==> src/rtl/branch_pkg.sv <==
// Shared definitions for the branch unit: op encoding, FSM state type and
// target-select codes used between branch_cond and branch_unit.
package branch_pkg;

    localparam logic [2:0] OP_NONE = 3'b000;
    localparam logic [2:0] OP_J    = 3'b001;
    localparam logic [2:0] OP_BEQ  = 3'b010;
    localparam logic [2:0] OP_BGEZ = 3'b011;
    localparam logic [2:0] OP_BRN  = 3'b100;
    localparam logic [2:0] OP_JM   = 3'b101;
    localparam logic [2:0] OP_BALZ = 3'b110;
    localparam logic [2:0] OP_ILL  = 3'b111;

    typedef enum logic [1:0] {
        IDLE     = 2'd0,
        MEM_WAIT = 2'd1,
        REDIRECT = 2'd2
    } state_t;

    typedef enum logic [1:0] {
        SEL_NONE = 2'd0,
        SEL_REL  = 2'd1,
        SEL_RS   = 2'd2,
        SEL_JT   = 2'd3
    } tgt_sel_t;

    // Ops that count as branch activity: everything except none and illegal.
    function automatic logic is_branch_op(input logic [2:0] op);
        return (op != OP_NONE) && (op != OP_ILL);
    endfunction

endpackage

==> src/rtl/branch_cond.sv <==
// Combinational branch condition decode: maps (op, Z, N) to taken and the
// source of the redirect target. jm is resolved by the FSM, not here.
module branch_cond
    import branch_pkg::*;
(
    input  logic [2:0] op,
    input  logic       z,
    input  logic       n,
    output logic       taken,
    output tgt_sel_t   tgt_sel
);

    always_comb begin
        taken   = 1'b0;
        tgt_sel = SEL_NONE;
        case (op)
            OP_J: begin
                taken   = 1'b1;
                tgt_sel = SEL_JT;
            end
            OP_BEQ: begin
                taken   = z;
                tgt_sel = SEL_REL;
            end
            OP_BGEZ: begin
                taken   = ~n;
                tgt_sel = SEL_REL;
            end
            OP_BRN: begin
                taken   = n;
                tgt_sel = SEL_RS;
            end
            OP_BALZ: begin
                taken   = z;
                tgt_sel = SEL_REL;
            end
            default: begin
                taken   = 1'b0;
                tgt_sel = SEL_NONE;
            end
        endcase
    end

endmodule

==> src/rtl/branch_unit.sv <==
// Branch unit: evaluates control-flow ops against the Z/N status flags, issues a
// registered PC redirect, and fetches jm targets from memory. Optional
// performance counters are built only when BRANCH_PERF_CNT_EN is defined.
module branch_unit
    import branch_pkg::*;
#(
    parameter int ADDR_W = 32,
    parameter int OFF_W  = 16,
    parameter int CNT_W  = 16
) (
    input  logic              clk,
    input  logic              reset,
    input  logic              op_valid,
    input  logic [2:0]        op,
    input  logic              flag_we,
    input  logic              alu_zero,
    input  logic              alu_neg,
    input  logic [ADDR_W-1:0] pc,
    input  logic [ADDR_W-1:0] rs_val,
    input  logic [ADDR_W-1:0] jtarget,
    input  logic [OFF_W-1:0]  imm,
    output logic              mem_req,
    output logic [ADDR_W-1:0] mem_addr,
    input  logic              mem_ack,
    input  logic [ADDR_W-1:0] mem_rdata,
    output logic              pc_load,
    output logic [ADDR_W-1:0] next_pc,
    output logic              taken,
    output logic              link_we,
    output logic [ADDR_W-1:0] link_data,
    output logic              busy,
    output logic              ill_op,
    output logic [CNT_W-1:0]  br_cnt,
    output logic [CNT_W-1:0]  tk_cnt
);

    state_t            state_q, state_d;
    logic              z_q, z_d, n_q, n_d;
    logic              pc_load_q, pc_load_d;
    logic              taken_q, taken_d;
    logic              link_we_q, link_we_d;
    logic              ill_op_q, ill_op_d;
    logic [ADDR_W-1:0] next_pc_q, next_pc_d;
    logic [ADDR_W-1:0] link_data_q, link_data_d;
    logic [ADDR_W-1:0] mem_addr_q, mem_addr_d;

    logic              z_eff, n_eff;
    logic              cond_taken;
    tgt_sel_t          tgt_sel;
    logic [ADDR_W-1:0] pc_plus4, imm_sext, rel_target, target;
    logic              accept;

    // Flags written this cycle are forwarded into the same-cycle evaluation.
    assign z_eff = flag_we ? alu_zero : z_q;
    assign n_eff = flag_we ? alu_neg  : n_q;

    assign pc_plus4   = pc + ADDR_W'(4);
    assign imm_sext   = ADDR_W'($signed(imm));
    assign rel_target = pc_plus4 + (imm_sext << 2);
    assign accept     = op_valid && (state_q == IDLE);

    branch_cond u_cond (
        .op      (op),
        .z       (z_eff),
        .n       (n_eff),
        .taken   (cond_taken),
        .tgt_sel (tgt_sel)
    );

    always_comb begin
        case (tgt_sel)
            SEL_REL: target = rel_target;
            SEL_RS:  target = rs_val;
            SEL_JT:  target = jtarget;
            default: target = '0;
        endcase
    end

    always_comb begin
        state_d     = state_q;
        z_d         = z_q;
        n_d         = n_q;
        pc_load_d   = 1'b0;
        taken_d     = 1'b0;
        link_we_d   = 1'b0;
        ill_op_d    = 1'b0;
        next_pc_d   = next_pc_q;
        link_data_d = link_data_q;
        mem_addr_d  = mem_addr_q;

        if (flag_we) begin
            z_d = alu_zero;
            n_d = alu_neg;
        end

        case (state_q)
            IDLE: begin
                if (accept) begin
                    if (op == OP_JM) begin
                        state_d    = MEM_WAIT;
                        mem_addr_d = rs_val;
                    end else if (op == OP_ILL) begin
                        ill_op_d = 1'b1;
                    end else if (op != OP_NONE) begin
                        if (cond_taken) begin
                            pc_load_d = 1'b1;
                            taken_d   = 1'b1;
                            next_pc_d = target;
                        end
                        // balz links whether or not the branch goes.
                        if (op == OP_BALZ) begin
                            link_we_d   = 1'b1;
                            link_data_d = pc_plus4;
                        end
                    end
                end
            end
            MEM_WAIT: begin
                if (mem_ack) begin
                    state_d   = REDIRECT;
                    pc_load_d = 1'b1;
                    taken_d   = 1'b1;
                    next_pc_d = mem_rdata;
                end
            end
            REDIRECT: state_d = IDLE;
            default:  state_d = IDLE;
        endcase
    end

    always_ff @(posedge clk) begin
        if (reset) begin
            state_q     <= IDLE;
            z_q         <= 1'b0;
            n_q         <= 1'b0;
            pc_load_q   <= 1'b0;
            taken_q     <= 1'b0;
            link_we_q   <= 1'b0;
            ill_op_q    <= 1'b0;
            next_pc_q   <= '0;
            link_data_q <= '0;
            mem_addr_q  <= '0;
        end else begin
            state_q     <= state_d;
            z_q         <= z_d;
            n_q         <= n_d;
            pc_load_q   <= pc_load_d;
            taken_q     <= taken_d;
            link_we_q   <= link_we_d;
            ill_op_q    <= ill_op_d;
            next_pc_q   <= next_pc_d;
            link_data_q <= link_data_d;
            mem_addr_q  <= mem_addr_d;
        end
    end

    assign mem_req   = (state_q == MEM_WAIT);
    assign busy      = (state_q != IDLE);
    assign mem_addr  = mem_addr_q;
    assign pc_load   = pc_load_q;
    assign taken     = taken_q;
    assign next_pc   = next_pc_q;
    assign link_we   = link_we_q;
    assign link_data = link_data_q;
    assign ill_op    = ill_op_q;

`ifdef BRANCH_PERF_CNT_EN
    logic [CNT_W-1:0] br_cnt_q, br_cnt_d;
    logic [CNT_W-1:0] tk_cnt_q, tk_cnt_d;

    // Both counters stick at all-ones rather than wrapping.
    always_comb begin
        br_cnt_d = br_cnt_q;
        tk_cnt_d = tk_cnt_q;
        if (accept && is_branch_op(op) && (br_cnt_q != '1))
            br_cnt_d = br_cnt_q + CNT_W'(1);
        if (taken_d && (tk_cnt_q != '1))
            tk_cnt_d = tk_cnt_q + CNT_W'(1);
    end

    always_ff @(posedge clk) begin
        if (reset) begin
            br_cnt_q <= '0;
            tk_cnt_q <= '0;
        end else begin
            br_cnt_q <= br_cnt_d;
            tk_cnt_q <= tk_cnt_d;
        end
    end

    assign br_cnt = br_cnt_q;
    assign tk_cnt = tk_cnt_q;
`else
    assign br_cnt = '0;
    assign tk_cnt = '0;
`endif

endmodule
==> config.mk <==
export PLATFORM = ihp-sg13g2
export DESIGN_NAME = branch_unit
export DESIGN_NICKNAME = d
export VERILOG_FILES = /design/src/rtl/branch_pkg.sv /design/src/rtl/branch_cond.sv /design/src/rtl/branch_unit.sv
export SDC_FILE = /design/constraint.sdc
export NUM_CORES = 1
export LEC_CHECK = 0
export BUFFER_PORTS_ARGS = -buffer_cell sg13g2_buf_4
export CELL_PAD_IN_SITES_DETAIL_PLACEMENT = 0
export CELL_PAD_IN_SITES_GLOBAL_PLACEMENT = 1
export CORE_MARGIN = 18
export CORE_UTILIZATION = 43
export DETAILED_ROUTE_END_ITERATION = 8
export PLACE_DENSITY_LB_ADDON = 0.1
export SLEW_MARGIN = 20
export SYNTH_ARGS = -nofsm -noshare
export SYNTH_HDL_FRONTEND = slang
export SYNTH_SLANG_ARGS = --single-unit
==> constraint.sdc <==
create_clock -name clk -period 4.2 [get_ports clk]
set_clock_uncertainty 0.1 [all_clocks]
set_input_delay 0.21 -clock clk [delete_from_list [all_inputs] [get_ports clk]]
set_output_delay 0.21 -clock clk [all_outputs]
set_load 0.1 [all_outputs]
==> flow_metrics.tcl, run 1 <==
set metrics [dict create \
    status "complete, but fails checks" \
    failed_checks "fanout limit" \
    worst_setup_path_endpoint "next_pc[24]" \
    timing.fmax_mhz 366.3 \
    grt_pass1_wl_mm 65.75 \
    power.density_cell_area_nw_per_um2 143.0 \
    detail-route-antenna-nets 0 \
    drv_fanout 1 \
    clock_sink_count 103 \
    layout_cell_share_with_drive_strength_beyond_1 0.1797 \
    cpMaxStageDelayCell "nand4_1" \
    multiInputGateArea_sq_um 8559 \
    leakage_nw 995.9 \
    yosysUniqueCellTypes 37 \
    remaining_max_slew_budget_at_the_tightest_pin 0.8383 \
    timing.final.max_slew_violations 0 \
    wirelength_mm 44.24 \
    viasPerCell 5.736 \
    starting_density_of_the_core 0.4343 \
    ios 288 \
    drt_first_iter_violations 532 \
    fin_setup_tns_ps 0 \
    final.setup.worst_slack_ps 1470 \
    syn_area_sq_um 14980 \
    die_y_um 222.7 \
    clk_root_buffer_cell "buf_8" \
    synth-main-ff-cell "dfrbpq_1" \
    tap-cell-count 0 \
    globalRouteTotalUtil 0.1166 \
    startpoint "pc[8]" \
    setup.reg_to_reg.worst_slack_ps 2170 \
    combinational_family_with_the_most_area_after_synthesis "simple AND/OR/NAND/NOR gates" \
    route.metal3.wl_mm 21.37 \
    synth_area_per_cell_sq_um 12.94 \
    nFillCells 1993 \
    min_delay_worst_type "in2reg" \
    route.layer.metal2.wl_mm 21.72 \
    rsz0062_at_grt "false" \
    tritoncts_clock_tree "built" \
    ordered_list_of_cells_on_the_worst_path "buf_4 > nand3_1 > nor3_1 > nand4_1 > xnor2_1 > nand3_1 > or3_1 > a21o_1 > nor2_1 > mux2_1 > and3_1 > a21oi_1 > nand2b_1" \
    grt_antenna_before_repair 0 \
    numCtsBuffers 17 \
    final.min_clock_period_ps 2730 \
    layout-area-overhead-vs-synth_pct 36.87 \
    required_ps 4280 \
    stdcell_count 1558 \
    postLayoutCellArea_sq_um 20500 \
    timing.critical_path.from_type "input port" \
    dp_hpwl_mm 37.28 \
    timing.final.crit_share 0.6501 \
    post_cts.repair.setup_buffers 0 \
    part_of_the_yosys_area_used_for_sequential_elements 0.3368 \
    power.ir.vdd_worst_v 0.003639 \
    cts_resized 0 \
    tightest_slew_ps 405.4 \
    final_nets 1705 \
    r2r_end "next_pc[6]" \
    critical-path-top-cell-by-count "nand3_1" \
    avgRoutedWirePerCell_um 28.40 \
    worst_path_largest_cell_delay_ps 470 \
    grt_start_max_net_pins 17 \
    yosys_register_bits 103 \
    floorplan.die_area_sq_um 49580 \
    placeableCoreArea_sq_um 34500 \
    rows 49 \
    hold_ws_ps 41.40 \
    vias_in_the_first_global_route 9312 \
    synthesis.yosys.warnings 1 \
    hold_violation_count_in_the_final_report 0 \
    drv.max_cap_violation_count 0 \
    crit_path_max_fanout 7 \
    critical_path_arrival_ps 2810 \
    h_tree_levels 4 \
    seq_area_sq_um 5046 \
    syn_inst 1158 \
    compound_gate_fraction_of_synth_area 0.1890 \
    worstRegToRegCells 12 \
    cts-root-to-sink-buffers 2 \
    die_w_um 222.7 \
    dpl_worst_slack_ps 1208 \
    number_of_failing_setup_endpoints_in_the_final_timing_report 0 \
    metal4WireLength_mm 1.150 \
    post_synth_and_or_nand_nor_area_fraction 0.2953 \
    drt_pre_antenna_iters 4 \
    post_synth_mux_area_share 0.01332 \
    remaining_drc_errors 0 \
    antennaDiodeCount 0 \
    clkSlewWorstSetupHoldPaths_ps 30 \
    place.detailed.instances 1497 \
    clkLatencyLatePin_ps 310 \
    portBuffers 255 \
    critPathKind "in2reg" \
    crit_path_end_kind "flip-flop" \
    place_area_sq_um 19130 \
    grt.overflow.total 0 \
    globalplace.congestion 0.5228 \
    crit-reg2reg-launch "n_q" \
    synth-xor-area-share 0.07364 \
    vias 8936 \
]
Yosys cell counts (13+ instances only):
cell,instances,area (sq um)
o21ai_1,90,816.5
or2_1,18,163.3
nor3_1,53,480.8
and2_1,20,181.4
nand2b_1,17,154.2
nand3_1,23,208.7
nor4_1,15,163.3
xnor2_1,57,827.4
xor2_1,19,275.8
a21oi_1,116,1052
buf_2,13,117.9
buf_1,127,921.7
or3_1,17,215.9
a22oi_1,31,336.3
dfrbpq_1,103,5046
a21o_1,15,190.5
a221oi_1,29,420.9
nor2b_1,22,199.6
inv_1,24,130.6
nand2_1,137,994.3
nor2_1,143,1038
timing repair:
action | 4_1_cts | 5_1_grt
hold buffers | 35 | 0
endpoints found under the setup margin | 0 | 0
hold endpoints to repair | 35 | 0
cells by family after synthesis:
logic type      count (synthesis)
simple gates                  512
compound gates                282
buf+inv                       172
flops                         103
xor+xnor                       76
mux                            11
other cells                     2
worst min-delay path by stage:
stage                        from          end  slack [ps]  cells past startpoint
floorplan                 mem_ack   state_q[1]         210                      2
global placement      next_pc[14]  next_pc[14]         180                      2
detailed placement    next_pc[14]  next_pc[14]         190                      2
CTS                 mem_rdata[23]  next_pc[23]          20                      3
global route        mem_rdata[23]  next_pc[23]          20                      3
finish              mem_rdata[23]  next_pc[23]          40                      3
stage by stage:
step | total power [mW] | utilization
after floorplan | 1.814 | -
after global routing | 3.033 | 0.5944
after detailed placement | 2.012 | 0.5547
after CTS | 2.941 | 0.5944
after global placement | 2.009 | 0.5547
final | 2.932 | 0.5944
metal layers:
metal,up-vias,part of all wire,track usage
Metal4,0,0.026,0.002128
Metal1,4656,-,-
Metal5,-,0,0
Metal3,165,0.48,0.2012
Metal2,4115,0.49,0.2699
cell type report:
| class | instances | area share |
|---|---|---|
| clock buffers | 17 | 0.03655 |
| clock inverters | 9 | 0.002389 |
| inverters | 24 | 0.006371 |
| multi-input cells | 881 | 0.4174 |
| flip-flops and latches | 103 | 0.2461 |
| tie cells | 135 | 0.04778 |
| repair buffers | 389 | 0.2434 |
critical path, delay by kind of cell:
kind | cells | cell delay, ps
AOI/OAI and AO/OA | 2 | 190
muxes | 1 | 190
and+or+nand+nor | 8 | 1790
xor gates and xnor gates | 1 | 350
buffers and inverters | 1 | 80
power breakdown:
part | switching (mW) | internal, mW
logic | 0.412 | 0.228
clock network | 0.330 | 0.577
registers | 0.0126 | 1.37
sequential cells by signal, summed over array words and instances (netlist names):
signal     flops
link_data     32
ill_op         1
link_we        1
state_q        2
z_q            1
mem_addr      32
next_pc       32
taken          1
n_q            1
cell usage in the layout (no fill, tap or decap), drive strengths merged:
| cell type | instances |
|---|---|
| nor2 | 144 |
| nand4 | 9 |
| and3 | 10 |
| nand2 | 137 |
| buf | 371 |
| mux2 | 11 |
| tielo | 32 |
| a21o | 15 |
| nand3 | 23 |
| a22oi | 31 |
| tiehi | 103 |
| o21ai | 90 |
| nor3 | 55 |
| xor2 | 19 |
| and2 | 20 |
| inv | 33 |
| nor4 | 17 |
| nand3b | 12 |
| xnor2 | 57 |
| dfrbpq | 103 |
| or2 | 18 |
| a221oi | 29 |
| or4 | 6 |
| or3 | 17 |
| a21oi | 117 |
| dlygate4sd3 | 35 |
| nand2b | 17 |
| nor2b | 22 |
| and4 | 5 |
Power figures use the tool's default switching activity.
==> run 2: changes to the inputs <==
CORE_UTILIZATION = 36   (was 43)
clock period = 2.2 ns   (was 4.2 ns; I/O delays follow)
==> flow_metrics.tcl, run 2 (same netlist as run 1, synthesis figures left out) <==
set metrics [dict create \
    globalplace.congestion 0.5684 \
    detail-route-antenna-nets 0 \
    antennaDiodeCount 0 \
    critical_path_arrival_ps 2190 \
    layout_commonest_cell "buf_4" \
    ordered_list_of_cells_on_the_worst_path "buf_4 > and4_2 > and3_2 > nand4_1 > buf_4 > or3_1 > nor4_1 > a221oi_1 > buf_2 > a21oi_1 > and2_1 > mux2_1 > xnor2_1 > a21oi_1 > o21ai_1" \
    worstHoldEndpoint "next_pc[25]" \
    p_total_mw 5.717 \
    worst_hold_path.num_cells 4 \
    failed_checks "fanout limit" \
    worst_path_dominant_cell_family "simple AND/OR/NAND/NOR gates" \
    clock_sink_count 103 \
    tightest_slew_ps 458.4 \
    layout-area-overhead-vs-synth_pct 48.60 \
    layout_cell_share_with_drive_strength_beyond_1 0.1834 \
    worst_path_largest_cell_delay_ps 240 \
    worstHoldStart "pc[25]" \
    grt.overflow.total 0 \
    grt_antenna_before_repair 0 \
    cpMaxStageDelayCell "and4_2" \
    power.ir.vdd_worst_v 0.006944 \
    hold_violation_count_in_the_final_report 0 \
    nFillCells 2382 \
    avgRoutedWirePerCell_um 27.42 \
    wirelength_mm 47.85 \
    cts-root-to-sink-buffers 2 \
    fin_setup_tns_ps 0 \
    die_w_um 240 \
    tap-cell-count 0 \
    postLayoutCellArea_sq_um 22260 \
    grt_pass1_wl_mm 70.91 \
    portBuffers 255 \
    number_of_failing_setup_endpoints_in_the_final_timing_report 0 \
    crit-reg2reg-launch "state_q[1]" \
    drv.max_cap_violation_count 0 \
    ios 288 \
    worstRegToRegCells 9 \
    clk_root_buffer_cell "buf_8" \
    multiInputGateArea_sq_um 8582 \
    min_delay_worst_type "in2reg" \
    crit_path_max_fanout 6 \
    drv_fanout 1 \
    dpl_worst_slack_ps -243.0 \
    timing.fmax_mhz 474.8 \
    required_ps 2280 \
    globalRouteTotalUtil 0.1083 \
    drt_pre_antenna_iters 5 \
    viasPerCell 5.477 \
    cp_bufs_invs 3 \
    place.detailed.instances 1643 \
    grt_start_max_net_pins 17 \
    final_nets 1892 \
    remaining_drc_errors 0 \
    status "complete, but fails checks" \
    clkLatencyLatePin_ps 310 \
    final.min_clock_period_ps 2106 \
    leakage_nw 1303 \
    seq_area_sq_um 5046 \
    timing.critical_path.from_type "input port" \
    placeableCoreArea_sq_um 40770 \
    floorplan.die_area_sq_um 57600 \
    vias 9557 \
    crit_path_end_kind "flip-flop" \
    stdcell_count 1745 \
    vias_in_the_first_global_route 9913 \
    h_tree_levels 4 \
    setup.reg_to_reg.worst_slack_ps 460 \
    final.setup.worst_slack_ps 93.64 \
    drt_first_iter_violations 441 \
    tritoncts_clock_tree "built" \
    r2r_end "link_data[31]" \
    timing.final.max_slew_violations 0 \
    timing.final.crit_share 0.9574 \
    rows 53 \
    remaining_max_slew_budget_at_the_tightest_pin 0.8172 \
    dp_hpwl_mm 40.11 \
    numCtsBuffers 17 \
    final_cell_mix "buf_4 (261), buf_1 (220), nor2_1 (143)" \
    place_area_sq_um 20290 \
    critPathKind "in2reg" \
    power.density_cell_area_nw_per_um2 256.8 \
    starting_density_of_the_core 0.3674 \
    clkSlewWorstSetupHoldPaths_ps 30 \
    die_y_um 240 \
]
==> run 2: cell types whose count changed in the layout (fill, tap and decap cells not counted) <==
| cell | before | now |
|---|---|---|
| buf_4 | 255 | 261 |
| nor4_1 | 15 | 13 |
| dlygate4sd3_1 | 35 | 64 |
| and4_1 | 5 | 4 |
| buf_2 | 0 | 30 |
| buf_1 | 99 | 220 |
| buf_8 | 1 | 2 |
| nor4_2 | 2 | 4 |
| and4_2 | 0 | 1 |
==> run 2: timing repair <==
action                                  in CTS  in global routing
hold buffers                                62                  2
endpoints found under the hold margin       63                  2
resized for setup                            0                  7
endpoints found under the setup margin       0                 15
setup buffers                                0                 12
==> run 2: final cells by class <==
class                           count  share of cell area
Tie cell                          135             0.04401
Sequential cell                   103              0.2267
Timing Repair Buffer              576              0.3021
Inverter                           24            0.005868
Clock buffer                       17             0.03366
Multi-Input combinational cell    881              0.3855
Clock inverter                      9            0.002200
==> run 2: routing by layer <==
layer,vias up,global-route usage,wire (um)
Metal1,5038,-,-
Metal2,4370,0.2561,24110
Metal3,149,0.1843,22930
Metal4,0,0,816
Metal5,-,0,0
==> run 2: power by group <==
group	internal, mW	switching [mW]	total [mW]
combinational	0.515	0.820	1.34
clock	1.10	0.638	1.74
sequential	2.62	0.0232	2.64
total	4.23	1.48	5.72
==> run 2: per-stage QoR <==
stage	util	hold slack (ps)
finish	0.5460	19.79
global route	0.5460	0.6325
CTS	0.5420	2.911
detailed placement	0.4976	187.2
global placement	0.4976	178.5
floorplan	-	109.3
==> run 2: worst min-delay path, stage by stage <==
cell and delay, ps:
buf_4 70, xnor2_1 100, nand3_1 60, nand2_1 50
==> run 2: worst max path at each step <==
stage | from | endpoint | slack, ps | cells after the start
global route | pc[5] | next_pc[21] | -30 | 19
detailed placement | pc[5] | next_pc[24] | -240 | 14
global placement | pc[5] | next_pc[24] | -190 | 14
CTS | pc[5] | next_pc[24] | 70 | 14
floorplan | pc[5] | next_pc[28] | 5 | 15
finish | pc[5] | next_pc[27] | 90 | 15
